[src/rtl/ps2_pkg.sv]
// Shared types and constants for the PS/2 host link.
package ps2_pkg;

    typedef enum logic [2:0] {
        IDLE,
        INHIBIT,
        SHIFT,
        ACK,
        WAIT_IDLE
    } state_t;

    localparam logic [7:0] CMD_RESET  = 8'hFF;
    localparam logic [7:0] CMD_ENABLE = 8'hF4;
    localparam logic [7:0] RESP_ACK   = 8'hFA;

    // Cycles at the end of the inhibit window during which the start bit is driven.
    localparam int START_LEAD = 16;

    // Outbound frame, LSB first: data d0..d7, odd parity, stop.
    function automatic logic [9:0] make_frame(input logic [7:0] data);
        return {1'b1, ~^data, data};
    endfunction

endpackage

[src/rtl/ps2_line_filter.sv]
// Conditions a raw PS/2 clock pad: 2-flop synchronizer, stability filter and
// a one-cycle strobe on each accepted 1->0 transition.
module ps2_line_filter #(
    parameter int FILTER_LEN = 8
) (
    input  logic clk,
    input  logic rst,
    input  logic line_i,
    output logic level_o,
    output logic fall_o
);

    localparam int CW = (FILTER_LEN > 1) ? $clog2(FILTER_LEN) : 1;

    logic [1:0]    sync_q;
    logic          level_q;
    logic          fall_q;
    logic [CW-1:0] cnt_q;
    logic          accept;

    // The synchronized sample has differed from the filtered level long enough.
    assign accept = (sync_q[1] != level_q) && (cnt_q == CW'(FILTER_LEN - 1));

    // Synchronize, count consecutive differing samples, and update the filtered level.
    always_ff @(posedge clk) begin
        if (rst) begin
            // Idle bus is high; resetting to 1 keeps reset from faking a falling edge.
            sync_q  <= 2'b11;
            level_q <= 1'b1;
            fall_q  <= 1'b0;
            cnt_q   <= '0;
        end else begin
            // NOTE: non-blocking assignments so every flop samples the pre-edge values.
            sync_q <= {sync_q[0], line_i};
            fall_q <= accept && level_q;
            if (sync_q[1] == level_q) begin
                cnt_q <= '0;
            end else if (accept) begin
                cnt_q   <= '0;
                level_q <= sync_q[1];
            end else begin
                cnt_q <= cnt_q + 1'b1;
            end
        end
    end

    assign level_o = level_q;
    assign fall_o  = fall_q;

endmodule

[src/rtl/ps2_host_tx.sv]
// Host-to-device PS/2 transmitter: request-to-send, bit shifting on device
// clock falls, line-ack check and timeout. Lines are driven open-drain via oe.
module ps2_host_tx
    import ps2_pkg::*;
#(
    parameter int CLK_HZ         = 100_000_000,
    parameter int INHIBIT_CYCLES = 12000,
    parameter int TIMEOUT_CYCLES = 2_000_000,
    parameter int FILTER_LEN     = 8
) (
    input  logic       clk,
    input  logic       rst,
    input  logic [7:0] tx_data,
    input  logic       tx_valid,
    output logic       tx_ready,
    output logic       busy,
    output logic       tx_done,
    output logic       tx_err,
    input  logic       ps2_clk_i,
    input  logic       ps2_data_i,
    output logic       ps2_clk_oe,
    output logic       ps2_data_oe
);

    localparam int TMAX = (TIMEOUT_CYCLES > INHIBIT_CYCLES) ? TIMEOUT_CYCLES : INHIBIT_CYCLES;
    localparam int TW   = (TMAX > 1) ? $clog2(TMAX) : 1;

    // CLK_HZ only documents the clock the default cycle counts assume.
    if (CLK_HZ <= 0) begin : g_clk_hz_unset
    end

    state_t        state_q, state_d;
    logic [9:0]    shreg_q, shreg_d;
    logic [3:0]    bit_cnt_q, bit_cnt_d;
    logic [TW-1:0] timer_q, timer_d;
    logic          data_oe_q, data_oe_d;
    logic          done_q, done_d;
    logic          err_q, err_d;
    logic [1:0]    data_sync_q;
    logic          clk_level;
    logic          clk_fall;
    logic          timeout;

    ps2_line_filter #(
        .FILTER_LEN(FILTER_LEN)
    ) u_clk_filter (
        .clk    (clk),
        .rst    (rst),
        .line_i (ps2_clk_i),
        .level_o(clk_level),
        .fall_o (clk_fall)
    );

    // Two-flop synchronizer for the data pad (no filtering needed: sampled mid-bit).
    always_ff @(posedge clk) begin
        if (rst) begin
            data_sync_q <= 2'b11;
        end else begin
            data_sync_q <= {data_sync_q[0], ps2_data_i};
        end
    end

    // Next-state and datapath decisions for the transmit sequence.
    always_comb begin
        // NOTE: every output of this block gets a default first so no latch is inferred.
        state_d   = state_q;
        shreg_d   = shreg_q;
        bit_cnt_d = bit_cnt_q;
        timer_d   = timer_q;
        data_oe_d = data_oe_q;
        done_d    = 1'b0;
        err_d     = 1'b0;
        timeout   = (timer_q == TW'(TIMEOUT_CYCLES - 1));

        case (state_q)
            IDLE: begin
                data_oe_d = 1'b0;
                timer_d   = '0;
                bit_cnt_d = '0;
                if (tx_valid) begin
                    shreg_d = make_frame(tx_data);
                    state_d = INHIBIT;
                end
            end
            INHIBIT: begin
                timer_d = timer_q + 1'b1;
                if (timer_q == TW'(INHIBIT_CYCLES - START_LEAD - 1)) begin
                    data_oe_d = 1'b1;
                end
                if (timer_q == TW'(INHIBIT_CYCLES - 1)) begin
                    timer_d = '0;
                    state_d = SHIFT;
                end
            end
            SHIFT: begin
                timer_d = timer_q + 1'b1;
                if (timeout) begin
                    data_oe_d = 1'b0;
                    err_d     = 1'b1;
                    state_d   = IDLE;
                end else if (clk_fall) begin
                    bit_cnt_d = bit_cnt_q + 4'd1;
                    if (bit_cnt_q == 4'd9) begin
                        data_oe_d = 1'b0;
                        state_d   = ACK;
                    end else begin
                        data_oe_d = ~shreg_q[0];
                        shreg_d   = {1'b0, shreg_q[9:1]};
                    end
                end
            end
            ACK: begin
                timer_d = timer_q + 1'b1;
                if (timeout) begin
                    err_d   = 1'b1;
                    state_d = IDLE;
                end else if (clk_fall) begin
                    bit_cnt_d = bit_cnt_q + 4'd1;
                    if (data_sync_q[1]) begin
                        err_d   = 1'b1;
                        state_d = IDLE;
                    end else begin
                        state_d = WAIT_IDLE;
                    end
                end
            end
            WAIT_IDLE: begin
                timer_d = timer_q + 1'b1;
                if (timeout) begin
                    err_d   = 1'b1;
                    state_d = IDLE;
                end else if (clk_level && data_sync_q[1]) begin
                    done_d  = 1'b1;
                    state_d = IDLE;
                end
            end
            default: begin
                data_oe_d = 1'b0;
                state_d   = IDLE;
            end
        endcase
    end

    // State and datapath registers.
    always_ff @(posedge clk) begin
        if (rst) begin
            state_q   <= IDLE;
            shreg_q   <= '0;
            bit_cnt_q <= '0;
            timer_q   <= '0;
            data_oe_q <= 1'b0;
            done_q    <= 1'b0;
            err_q     <= 1'b0;
        end else begin
            state_q   <= state_d;
            shreg_q   <= shreg_d;
            bit_cnt_q <= bit_cnt_d;
            timer_q   <= timer_d;
            data_oe_q <= data_oe_d;
            done_q    <= done_d;
            err_q     <= err_d;
        end
    end

    assign tx_ready    = (state_q == IDLE);
    assign busy        = (state_q != IDLE);
    assign ps2_clk_oe  = (state_q == INHIBIT);
    assign ps2_data_oe = data_oe_q;
    assign tx_done     = done_q;
    assign tx_err      = err_q;

endmodule
[config.mk]
export PLATFORM = ihp-sg13g2
export DESIGN_NAME = ps2_host_tx
export DESIGN_NICKNAME = d
export VERILOG_FILES = /design/src/rtl/ps2_pkg.sv /design/src/rtl/ps2_line_filter.sv /design/src/rtl/ps2_host_tx.sv
export SDC_FILE = /design/constraint.sdc
export NUM_CORES = 1
export LEC_CHECK = 0
export BUFFER_PORTS_ARGS = -buffer_cell sg13g2_buf_2
export CAP_MARGIN = 20
export CORE_ASPECT_RATIO = 1.4
export CORE_UTILIZATION = 55
export CTS_BUF_LIST = sg13g2_buf_4 sg13g2_buf_8
export DETAILED_ROUTE_END_ITERATION = 12
export GPL_ROUTABILITY_DRIVEN = 0
export GPL_TIMING_DRIVEN = 0
export PLACE_DENSITY_LB_ADDON = 0.3
export SKIP_LAST_GASP = 1
export SYNTH_ARGS = -nofsm -noshare
export SYNTH_HDL_FRONTEND = slang
export SYNTH_SLANG_ARGS = --single-unit
[constraint.sdc]
create_clock -name clk -period 1.69 [get_ports clk]
set_clock_uncertainty 0.1 [all_clocks]
set_input_delay 0.169 -clock clk [delete_from_list [all_inputs] [get_ports clk]]
set_output_delay 0.169 -clock clk [all_outputs]
set_load 0.01 [all_outputs]
==> results of run 1 <==
report_power, final:
part | internal (W) | switching (W)
clock | 0.000207 | 0.000266
sequential | 0.00171 | 0.0000377
combinational | 0.000295 | 0.000383
cell usage after synthesis:
master           instances  share of area (%)
sg13g2_nand3_1          20                3.7
sg13g2_nor4_1            5                1.1
sg13g2_nand2b_1          4               0.74
sg13g2_buf_8             2               0.97
sg13g2_or2_1             4               0.74
sg13g2_or3_1             2               0.52
sg13g2_nor3_1            9                1.7
sg13g2_and2_1            7                1.3
sg13g2_dfrbpq_1         50                 50
sg13g2_nand2_1          25                3.7
sg13g2_nor4_2            1               0.45
sg13g2_nor2_1           36                5.3
sg13g2_and3_1            5                1.3
sg13g2_buf_1             9                1.3
sg13g2_o21ai_1          11                2.0
sg13g2_buf_4             1               0.30
sg13g2_inv_1            16                1.8
sg13g2_xnor2_1          17                5.1
sg13g2_a21oi_1          21                3.9
sg13g2_nand4_1           7                1.6
sg13g2_or4_1             1               0.30
sg13g2_and4_1            7                2.1
sg13g2_mux2_1            9                3.3
sg13g2_nor2b_1           3               0.56
sg13g2_xor2_1           15                4.5
sg13g2_a221oi_1          3               0.89
sg13g2_tiehi             1               0.15
sg13g2_a21o_1            2               0.52
registers in the layout, indices dropped and copies added (netlist names):
| name | count |
|---|---|
| bit_cnt_q | 4 |
| data_sync_q | 2 |
| ps2_data_oe | 1 |
| shreg_q | 10 |
| state_q | 3 |
| timer_q | 21 |
| tx_done | 1 |
| tx_err | 1 |
| u_clk_filter.cnt_q | 3 |
| u_clk_filter.fall_o | 1 |
| u_clk_filter.level_o | 1 |
| u_clk_filter.sync_q | 2 |
per-layer routing:
metal / up-vias / GRT usage [%] / wire (um)
Metal5: - / 0 / 0
Metal4: 0 / 0.300 / 241
Metal3: 37 / 8.74 / 2820
Metal2: 955 / 19.8 / 4930
Metal1: 1184 / - / -
cells in the final DEF (no fill, tap or decap), types with 4 or more instances in the layout:
cell	synthesis	final
sg13g2_nand3_1	20	20
sg13g2_nand2b_1	4	4
sg13g2_and2_1	7	6
sg13g2_buf_1	9	17
sg13g2_and4_1	7	7
sg13g2_inv_1	16	22
sg13g2_nand2_1	25	25
sg13g2_and3_1	5	5
sg13g2_a21oi_1	21	21
sg13g2_nand4_1	7	7
sg13g2_xnor2_1	17	17
sg13g2_nor2_1	36	35
sg13g2_xor2_1	15	15
sg13g2_tiehi	1	50
sg13g2_nor4_1	5	4
sg13g2_dfrbpq_1	50	48
sg13g2_nor3_1	9	8
sg13g2_or2_1	4	4
sg13g2_buf_2	0	24
sg13g2_o21ai_1	11	11
sg13g2_buf_4	1	11
sg13g2_mux2_1	9	9
worst max-delay path by stage:
stage | startpoint | endpoint | slack, ns | cells past startpoint
after floorplan | state_q[0] | timer_q[19] | 0.14 | 7
after global placement | state_q[2] | shreg_q[8] | -0.14 | 8
after detailed placement | state_q[2] | shreg_q[8] | -0.38 | 10
after CTS | state_q[2] | shreg_q[8] | 0.01 | 11
after global routing | state_q[2] | shreg_q[8] | 0.002 | 10
final | state_q[2] | shreg_q[6] | 0.11 | 10
repair_timing:
| action | CTS | global route |
|---|---|---|
| hold buffers | 2 | 0 |
| hold endpoints to repair | 2 | 0 |
| endpoints found under the setup margin | 21 | 19 |
| setup buffers | 4 | 4 |
| pin swaps | 4 | 2 |
| resized for setup | 6 | 7 |
| cloned | 0 | 0 |
worst max-delay path, cell delays in order (launching register included):
cell             delay [ns]
sg13g2_dfrbpq_1        0.18
sg13g2_buf_4           0.07
sg13g2_buf_2           0.11
sg13g2_nand2b_1        0.14
sg13g2_nor2_2          0.09
sg13g2_buf_2           0.13
sg13g2_buf_1           0.15
sg13g2_buf_2           0.17
sg13g2_mux2_1          0.13
sg13g2_nand3_1         0.08
sg13g2_a21oi_1         0.09
logic make-up after synthesis:
kind of cell,synth area share (%)
DFF,50.1
xor gates and xnor gates,9.51
other,0.149
and+or+nand+nor,25.1
buffers and inverters,4.38
AOI/OAI and AO/OA,7.36
muxes,3.34
layout make-up:
cell class                 count  area (sq um)
clock buffer                   9           131
tie                           50           363
fill                         449          2930
buffer                        12           127
clock inverter                 6          32.7
inverter                      16          87.1
timing repair buffer          35           323
multi-input combinational    214          2240
sequential                    50          2450
stage by stage:
stage	worst slack [ns]	power, W	area (sq um)	util (%)	std cells
CTS	0.0105	0.00290	5710	65.7	388
detailed placement	-0.376	0.00240	5450	62.8	367
floorplan	0.135	0.00222	5240	-	342
global placement	-0.138	0.00237	5390	62.1	359
finish	0.109	0.00290	5750	66.3	392
global route	0.00221	0.00304	5750	66.3	392
==> out/qor.log, run 1 <==
INFO  synthesis      post_synth.cell_area_avg=16.7squm
INFO  worst_setup_path critPathCaptureType=register
INFO  grt            grt_overflow=0
INFO  final_layout   area_growth=17.8%
INFO  sta            drv_fanout=0
INFO  grt            grt_first_pass_wirelength=12,900um
INFO  synthesis      synth.yosys.warnings=1
INFO  worst_setup_path crit_path_max_fanout=8
INFO  die            die_x=115um
INFO  sta            finalSetupViolCount=0
INFO  die            die_footprint=0.0168sqmm
INFO  clock_network  cts_tree=built
INFO  worst_setup_path worst-endpoint-arrival=1.58ns
INFO  grt            track_usage=6.95%
INFO  clock_network  tritoncts_num_sinks=50
INFO  min_path       worstHoldEndpoint=ps2_data_oe
INFO  die            std_cell_rows=29
INFO  drt            starting_drt_drc_count=136
INFO  sta            finalHoldViolations=0
INFO  sta            fin_tns_setup=0ns
INFO  drt            drt_drc_violations_left=0
INFO  min_path       worst_hold_path_type=in -> reg
INFO  final_layout   total_nets_final=401
INFO  sta            fin_crit_sh=93.6%
INFO  sta            worst_slew_pin_slew=0.334ns
INFO  grt            grt_max_degree=9
INFO  synthesis      synth_seq_area_share=50.1%
INFO  synthesis      synth.distinct_cells=28
INFO  clock_network  clock_pin_slew_on_the_worst_setup_and_hold_paths=0.05ns
INFO  pwr            total_leakage_power=205nW
INFO  pwr            power_density=504mW/mm^2
INFO  clock_network  clock-root-buffer=sg13g2_buf_4
INFO  worst_setup_path worst_flop_to_flop_path_endpoint=shreg_q[6]
INFO  worst_setup_path length_in_cells_of_the_worst_reg_to_reg_path=10
INFO  sta            finalCriticalPeriod=1.58ns
INFO  clock_network  clk-insertion-delay-late=0.24ns
INFO  sta            slew_violations=0
INFO  die            ioPinCount=19
INFO  drt            route.antenna.remaining_nets=0
INFO  drt            drt_pass1_iterations=4
INFO  sta            rsz0062_at_grt=no
INFO  pwr            ir_drop=5170uV
INFO  drt            finalWirelength=8000um
INFO  sta            hold_ws=0.0647ns
INFO  sta            maximum_achievable_frequency=632MHz
INFO  final_layout   antenna-diode-count=0
INFO  worst_setup_path crit-reg2reg-launch=state_q[2]
INFO  placement      port-buffer-count=17
INFO  outcome        outcome=complete, no violations
INFO  die            die-height=147um
INFO  final_layout   final_layout_size_suffix_gt1_share=11.2%
INFO  drt            detail_route.wl_per_cell=20.4um
INFO  die            coreArea=0.00868sqmm
INFO  worst_setup_path reg2reg_slack=0.11ns
INFO  clock_network  cts_made_buffers=9
INFO  worst_setup_path timing.critical_path.from_type=register
INFO  placement      detailed_place_hpwl=6020um
INFO  synthesis      yosys_register_bits=50
INFO  run            max_cap_viol_count=0
INFO  grt            antenna_found_initial=0
INFO  worst_setup_path crit_type=reg -> reg
INFO  synthesis      postSynthCellCount=293
INFO  die            tap_cell_count=0
INFO  worst_setup_path endpoint_required_time_on_the_critical_path=1.69ns
INFO  synthesis      post_synth_instance_area=0.00488sqmm
INFO  sta            max_slew_margin=86.7%
INFO  clock_network  htree_num_levels=3
INFO  min_path       hold_path_depth=2
INFO  drt            vias=2,176
INFO  clock_network  ctsLongestPathBuffers=2
INFO  min_path       hold_start=rst
INFO  die            floorplan.initialDensity=56.3%
INFO  drt            route.detailed.vias_per_inst=5.55
INFO  grt            first_global_vias=2,152
No activity file was read; power rests on OpenSTA's default activity.
==> run 2: changes to the inputs <==
==> constraint.sdc (replaced) <==
create_clock -name clk -period 1.69 [get_ports clk]
set_clock_uncertainty 0.1 [all_clocks]
set_input_delay 0 -clock clk [delete_from_list [all_inputs] [get_ports clk]]
set_output_delay 0 -clock clk [all_outputs]
set_load 0.01 [all_outputs]
==> run 2 against run 1 <==
Compared with the run above:
- non-clock buffer count rose by 11
- worst setup slack got worse by 0.0060 ns
- global-route usage grew 0.092 points
- wire length increased by 1.1%
- largest power group unchanged
- sequential power about the same
- register-to-register slack about the same
- sequential share of layout area is 1.3 points lower
- highest routed layer unchanged
- sequential cell count unchanged
- count of clock-buffer cells in the layout did not move
- worst hold slack gained 0.12 ns
==> out/qor.log, run 2 (synthesized netlist as in run 1, its figures left out) <==
INFO  die            die_x=115um [unchanged]
INFO  sta            rsz0062_at_grt=no
INFO  worst_setup_path endpoint_required_time_on_the_critical_path=1.69ns [about the same]
INFO  worst_setup_path worst-endpoint-arrival=1.59ns [about the same]
INFO  sta            maximum_achievable_frequency=630MHz [-0.38%]
INFO  drt            route.detailed.vias_per_inst=5.52 [-0.58%]
INFO  die            die_footprint=0.0168sqmm [unchanged]
INFO  die            floorplan.initialDensity=56.3% [unchanged]
INFO  final_layout   commonest_cells_after_routing_fill_and_taps_aside=sg13g2_tiehi (50), sg13g2_dfrbpq_1 (48), sg13g2_nor2_1 (35)
INFO  placement      placed_area=0.00545sqmm [unchanged]
INFO  pwr            p_comb_share=23.8% [+0.4 points]
INFO  drt            detail_route.wl_per_cell=20.1um [-1.6%]
INFO  sta            slew_violations=0 [unchanged]
INFO  grt            first_global_vias=2,222 [+3.3%]
INFO  sta            finalHoldViolations=0 [unchanged]
INFO  worst_setup_path crit_type=reg -> reg
INFO  sta            finalSetupViolCount=0 [unchanged]
INFO  die            coreArea=0.00868sqmm [unchanged]
INFO  final_layout   final_common_cell=sg13g2_tiehi
INFO  placement      detailedPlace.worstSlack=-0.376ns [unchanged]
INFO  pwr            power_density=490mW/mm^2 [-2.7%]
INFO  min_path       worst_hold_path_type=reg -> reg
INFO  die            ioPinCount=19 [unchanged]
INFO  drt            drt_pass1_iterations=4 [unchanged]
INFO  final_layout   flip_flop_count_of_the_largest_register_all_copies_and_words_added=21 [unchanged]
INFO  clock_network  clock-root-buffer=sg13g2_buf_4
INFO  clock_network  cts_made_buffers=9 [unchanged]
INFO  sta            worst_slew_pin_slew=0.327ns [-0.00642 ns]
INFO  clock_network  htree_num_levels=3 [unchanged]
INFO  run            max_cap_viol_count=0 [unchanged]
INFO  clock_network  clk-insertion-delay-late=0.23ns [about the same]
INFO  worst_setup_path crit_path_frequent_cell=sg13g2_buf_2
INFO  drt            drt_drc_violations_left=0 [unchanged]
INFO  pwr            power.internal=0.00223W [+0.62%]
INFO  worst_setup_path cpPeakStageDelay=0.18ns [about the same]
INFO  final_layout   total_nets_final=412 [+2.7%]
INFO  drt            vias=2,224 [+2.2%]
INFO  final_layout   area_growth=21.5%
INFO  final_layout   max_flop_register=timer_q
INFO  sta            fin_crit_sh=93.9% [+0.36 points]
INFO  final_layout   final_layout_size_suffix_gt1_share=10.9% [-0.31 points]
INFO  pwr            pwr-share-clk=16.1% [-0.2 points]
INFO  worst_setup_path reg2reg_slack=0.10ns [about the same]
INFO  final_layout   layout.cells.non_filler=403 [+2.8%]
INFO  die            die-height=147um [unchanged]
INFO  pwr            sw_frac_of_total=23.4% [-0.24 points]
INFO  pwr            ir_drop=5120uV [-0.89%]
INFO  pwr            total_leakage_power=199nW [-2.7%]
INFO  placement      port-buffer-count=17 [unchanged]
INFO  clock_network  cts_tree=built
INFO  outcome        outcome=complete, no violations
INFO  sta            finalCriticalPeriod=1.59ns [+0.00603 ns]
INFO  clock_network  tritoncts_num_sinks=50 [unchanged]
INFO  worst_setup_path crit_path_top_delay_cell=sg13g2_dfrbpq_1
INFO  worst_setup_path timing.critical_path.from_type=register
INFO  drt            starting_drt_drc_count=129 [-5.1%]
INFO  grt            antenna_found_initial=0 [unchanged]
INFO  pwr            power_frac_seq=60.1% [-0.2 points]
INFO  worst_setup_path critPathCaptureType=register
INFO  final_layout   final_core_utilization=68.3% [+2.1 points]
INFO  worst_setup_path crit_path_max_fanout=8 [unchanged]
INFO  sta            setup_slack=0.103ns [-0.00603 ns]
INFO  final_layout   design_area=0.00593sqmm [+3.1%]
INFO  die            tap_cell_count=0 [unchanged]
INFO  placement      dp_cells=367 [unchanged]
INFO  clock_network  clock_pin_slew_on_the_worst_setup_and_hold_paths=0.05ns [about the same]
INFO  sta            drv_fanout=0 [unchanged]
INFO  placement      detailed_place_hpwl=6020um [unchanged]
INFO  drt            finalWirelength=8090um [+1.1%]
INFO  drt            route.antenna.remaining_nets=0 [unchanged]
INFO  die            std_cell_rows=29 [unchanged]
INFO  grt            grt_first_pass_wirelength=13,200um [+2.0%]
INFO  clock_network  ctsLongestPathBuffers=2 [unchanged]
INFO  final_layout   reg_top3=timer_q (21), shreg_q (10), bit_cnt_q (4)
INFO  grt            grt_overflow=0 [unchanged]
INFO  pwr            total_switching_power=0.000681W [-0.72%]
INFO  worst_setup_path timing.critical_path.cells=buf_4 -> buf_2 -> nand2b_1 -> nor2_2 -> buf_2 -> buf_1 -> buf_2 -> mux2_1 -> nand3_1 -> a21oi_1
INFO  final_layout   antenna-diode-count=0 [unchanged]
INFO  sta            max_slew_margin=86.9% [+0.26 points]
INFO  final_layout   n_fill_cell=428 [-4.7%]
INFO  grt            grt_max_degree=9 [unchanged]
INFO  grt            track_usage=7.04% [+0.092 points]
[run 2: critical path, delay by kind of cell (launching register included)]
kind | cells | cell delay, ns
AO/OA/AOI/OAI | 1 | 0.09
buffers and inverters | 5 | 0.63
flip-flops | 1 | 0.18
multiplexers | 1 | 0.12
AND/OR/NAND/NOR | 3 | 0.32
[run 2: final cells by class]
class / count / area, sq um / area share (%)
Sequential cell: 50 / 2450 / 41.3
Multi-Input combinational cell: 214 / 2240 / 37.7
Timing Repair Buffer: 46 / 503 / 8.47
Tie cell: 50 / 363 / 6.12
Clock buffer: 9 / 131 / 2.20
Buffer: 12 / 127 / 2.14
Inverter: 16 / 87.1 / 1.47
Clock inverter: 6 / 32.7 / 0.550
[run 2: routing by layer]
metal   part of all wire (%)  track usage (%)  up-vias  wire, um
Metal1                     -                -     1205         -
Metal2                    60             19.9      969      4830
Metal3                    36             9.01       50      2910
Metal4                   4.3            0.300        0       345
Metal5                     0                0        -         0
[run 2: power groups by stage]
stage                     Combinational, W  Sequential [W]  Clock, W
after global placement            0.000601         0.00177         0
after global routing              0.000769         0.00175  0.000532
final                             0.000692         0.00175  0.000468
after CTS                         0.000683         0.00175  0.000487
after detailed placement          0.000633         0.00177         0
after floorplan                   0.000460         0.00176         0
[run 2: through the flow]
step	TNS, ns	hold slack [ns]	total power [W]
after floorplan	0	0.00517	0.00222
after global placement	-1.23	0.0635	0.00237
after detailed placement	-3.03	0.0672	0.00240
after CTS	0	0.182	0.00292
after global routing	0	0.176	0.00305
final	0	0.186	0.00291
[run 2: final timing paths]
path	startpoint	to	depth (start not counted)
setup reg to reg	state_q[2]	shreg_q[6]	10
hold / removal	data_sync_q[0]	data_sync_q[1]	1
hold reg to reg	data_sync_q[0]	data_sync_q[1]	1
setup / recovery	state_q[2]	shreg_q[6]	10
[run 2: timing repair]
action / CTS / global route
gates resized for setup: 6 / 7
setup buffers: 4 / 4
pin swaps: 4 / 2
endpoints found under the hold margin: 14 / 0
hold buffers: 13 / 0
endpoints found under the setup margin: 21 / 19
==> run 3: changes to the inputs <==
==> constraint.sdc (replaced) <==
create_clock -name clk -period 1.4 [get_ports clk]
set_clock_uncertainty 0.1 [all_clocks]
set_input_delay 0 -clock clk [delete_from_list [all_inputs] [get_ports clk]]
set_output_delay 0 -clock clk [all_outputs]
set_load 0.01 [all_outputs]
==> run 3 against run 2 <==
Compared with the run above:
- critical path depth fell by 2
- first-iteration DRC count rose by 3.1%
- final cell count rose by 8.2%
- sequential share of layout area fell by 2.4 points
- non-clock buffer count rose by 33
- highest routed layer unchanged
==> out/qor.log, run 3 (synthesized netlist as in run 1, its figures left out) <==
INFO  final_layout   max_flop_register=timer_q
INFO  grt            grt_max_degree=9 [unchanged]
INFO  sta            maximum_achievable_frequency=715MHz [+13%]
INFO  die            tap_cell_count=0 [unchanged]
INFO  worst_setup_path endpoint_required_time_on_the_critical_path=1.42ns [-0.27 ns]
INFO  run            max_cap_viol_count=0 [unchanged]
INFO  worst_setup_path critical_path_depth=8 [-2]
INFO  final_layout   reg_top3=timer_q (21), shreg_q (10), bit_cnt_q (4)
INFO  clock_network  clock_pin_slew_on_the_worst_setup_and_hold_paths=0.05ns [about the same]
INFO  sta            fin_crit_sh=100% [+6.0 points]
INFO  sta            drv_fanout=0 [unchanged]
INFO  clock_network  tritoncts_num_sinks=50 [unchanged]
INFO  pwr            sw_frac_of_total=24.2% [+0.78 points]
INFO  sta            rsz0062_at_grt=yes
INFO  worst_setup_path timing.critical_path.cells=and4_1 -> nand3_1 -> nor4_2 -> buf_2 -> buf_1 -> nand3_1 -> xnor2_1 -> nor2_1
INFO  final_layout   antenna-diode-count=0 [unchanged]
INFO  pwr            pwr-share-clk=15.2% [-0.9 points]
INFO  drt            detail_route.wl_per_cell=19.8um [-1.1%]
INFO  die            std_cell_rows=29 [unchanged]
INFO  worst_setup_path reg2reg_slack=0.0006ns [-0.10 ns]
INFO  drt            starting_drt_drc_count=133 [+3.1%]
INFO  final_layout   total_nets_final=445 [+8.0%]
INFO  grt            global_route.usage.metal2=20.4% [+0.46 points]
INFO  pwr            power_density=593mW/mm^2 [+21%]
INFO  final_layout   multi_input_area=0.00230sqmm [+2.8%]
INFO  grt            antenna_found_initial=0 [unchanged]
INFO  worst_setup_path worst-endpoint-arrival=1.42ns [-0.17 ns]
INFO  die            die_footprint=0.0168sqmm [unchanged]
INFO  drt            finalWirelength=8650um [+7.0%]
INFO  sta            worst_slew_pin_slew=0.237ns [-0.0905 ns]
INFO  sta            setup_slack=0.000643ns [-0.102 ns]
INFO  final_layout   area_growth=29.8%
INFO  worst_setup_path crit_type=reg -> reg
INFO  outcome        outcome=complete, no violations
INFO  clock_network  htree_num_levels=3 [unchanged]
INFO  final_layout   area.sequential=0.00247sqmm [+0.59%]
INFO  drt            route.antenna.remaining_nets=0 [unchanged]
INFO  sta            finalSetupViolCount=0 [unchanged]
INFO  pwr            total_leakage_power=180nW [-9.7%]
INFO  final_layout   flip_flop_count_of_the_largest_register_all_copies_and_words_added=21 [unchanged]
INFO  sta            finalCriticalPeriod=1.40ns [-0.188 ns]
INFO  worst_setup_path crit_path_top_delay_cell=sg13g2_dfrbpq_1
INFO  die            die_x=115um [unchanged]
INFO  placement      port-buffer-count=17 [unchanged]
INFO  sta            finalHoldViolations=0 [unchanged]
INFO  clock_network  cts_made_buffers=9 [unchanged]
INFO  grt            track_usage=7.36% [+0.31 points]
INFO  die            coreArea=0.00868sqmm [unchanged]
INFO  pwr            ir_drop=6390uV [+25%]
INFO  grt            grt_overflow=0 [unchanged]
INFO  placement      detailed_place_hpwl=5940um [-1.3%]
INFO  final_layout   layout.cells.non_filler=436 [+8.2%]
INFO  worst_setup_path crit_path_max_fanout=6 [-2]
INFO  clock_network  ctsLongestPathBuffers=2 [unchanged]
INFO  sta            slew_violations=0 [unchanged]
INFO  worst_setup_path timing.critical_path.from_type=register
INFO  worst_setup_path worst_flop_to_flop_path_endpoint=timer_q[20]
INFO  worst_setup_path critPathCaptureType=register
INFO  placement      detailedPlace.worstSlack=-0.491ns [-0.115 ns]
INFO  sta            max_slew_margin=90.6% [+3.6 points]
INFO  drt            vias=2,415 [+8.6%]
INFO  pwr            p_comb_share=28.6% [+4.8 points]
INFO  grt            grt-busiest-layer=Metal2
INFO  grt            grt_first_pass_wirelength=13,700um [+4.4%]
INFO  grt            first_global_vias=2,266 [+2.0%]
INFO  pwr            power.internal=0.00285W [+28%]
INFO  die            floorplan.initialDensity=56.3% [unchanged]
INFO  worst_setup_path worst_setup_path_startpoint=timer_q[7]
INFO  worst_setup_path length_in_cells_of_the_worst_reg_to_reg_path=8 [-2]
INFO  clock_network  clock-root-buffer=sg13g2_buf_4
INFO  worst_setup_path critical_path.top_delay_family=simple AND/OR/NAND/NOR gates
INFO  worst_setup_path crit_path_frequent_cell=sg13g2_nand3_1
INFO  final_layout   n_fill_cell=403 [-5.8%]
INFO  final_layout   commonest_cells_after_routing_fill_and_taps_aside=sg13g2_tiehi (50), sg13g2_buf_1 (43), sg13g2_dfrbpq_1 (40)
INFO  worst_setup_path setup.worst_path.end=timer_q[20]
INFO  min_path       worst_hold_path_type=reg -> reg
INFO  drt            drt_pass1_iterations=4 [unchanged]
INFO  pwr            total_switching_power=0.000911W [+34%]
INFO  pwr            p_total=0.00376W [+29%]
INFO  final_layout   final_common_cell=sg13g2_tiehi
INFO  grt            grt_use_metal4=0.437% [+0.14 points]
INFO  grt            grtUsagemetal3=9.65% [+0.64 points]
INFO  die            die-height=147um [unchanged]
INFO  pwr            power_frac_seq=56.2% [-3.9 points]
INFO  clock_network  cts_tree=built
INFO  drt            drt_drc_violations_left=0 [unchanged]
INFO  worst_setup_path worstPathBufferInverterCount=2 [-3]
INFO  final_layout   final_layout_size_suffix_gt1_share=17.0% [+6.1 points]
INFO  worst_setup_path crit-reg2reg-launch=timer_q[7]
INFO  die            ioPinCount=19 [unchanged]
INFO  drt            route.detailed.vias_per_inst=5.54 [+0.37%]
INFO  worst_setup_path cpPeakStageDelay=0.24ns [+0.06 ns]
INFO  clock_network  clk-insertion-delay-late=0.23ns [about the same]
INFO  placement      dp_cells=367 [unchanged]
-- run 3: worst min path at each step --
stage	start	slack, ns	cells after the start	to
after CTS	ps2_data_i	0.18	3	data_sync_q[0]
after detailed placement	ps2_data_i	0.07	2	data_sync_q[0]
after floorplan	ps2_data_i	0.005	1	data_sync_q[0]
after global routing	ps2_data_i	0.17	3	data_sync_q[0]
final	data_sync_q[0]	0.19	1	data_sync_q[1]
after global placement	ps2_clk_i	0.06	2	u_clk_filter.sync_q[0]
-- run 3: area by class of cell --
type,count,area share (%)
tie,50,5.72
sequential,50,38.9
inverter,16,1.37
clock inverter,6,0.515
buffer,9,1.63
clock buffer,9,2.06
multi-input combinational,214,36.3
timing repair buffer,82,13.5
-- run 3: power by group through the flow --
stage | Clock, W | Combinational, W | Sequential (W)
3_5_place_dp | 0 | 0.000773 | 0.00214
3_3_place_gp | 0 | 0.000734 | 0.00213
6_report | 0.000573 | 0.00108 | 0.00211
2_1_floorplan | 0 | 0.000563 | 0.00213
4_1_cts | 0.000591 | 0.000923 | 0.00211
5_1_grt | 0.000645 | 0.00118 | 0.00212
-- run 3: metal layers --
metal	routed length, um	part of all wire (%)
Metal5	0	0
Metal3	3020	35
Metal4	511	5.9
Metal2	5120	59
-- run 3: timing repair --
action                                  in CTS  in global routing
endpoints found under the hold margin       15                  0
gates cloned                                 0                  0
endpoints found under the setup margin      31                 29
pin swaps                                   14                 15
hold buffers                                13                  0
setup buffers                               18                 27
resized for setup                           27                 21
-- run 3: through the flow --
step,utilization [%],TNS [ns],hold slack [ns],instance area [sq um]
3_3_place_gp,62.3,-5.50,0.0638,5410
5_1_grt,73.0,-1.04,0.174,6340
6_report,73.0,0,0.191,6340
4_1_cts,69.8,0,0.177,6060
2_1_floorplan,-,-0.357,0.00517,5250
3_5_place_dp,62.9,-9.49,0.0673,5460
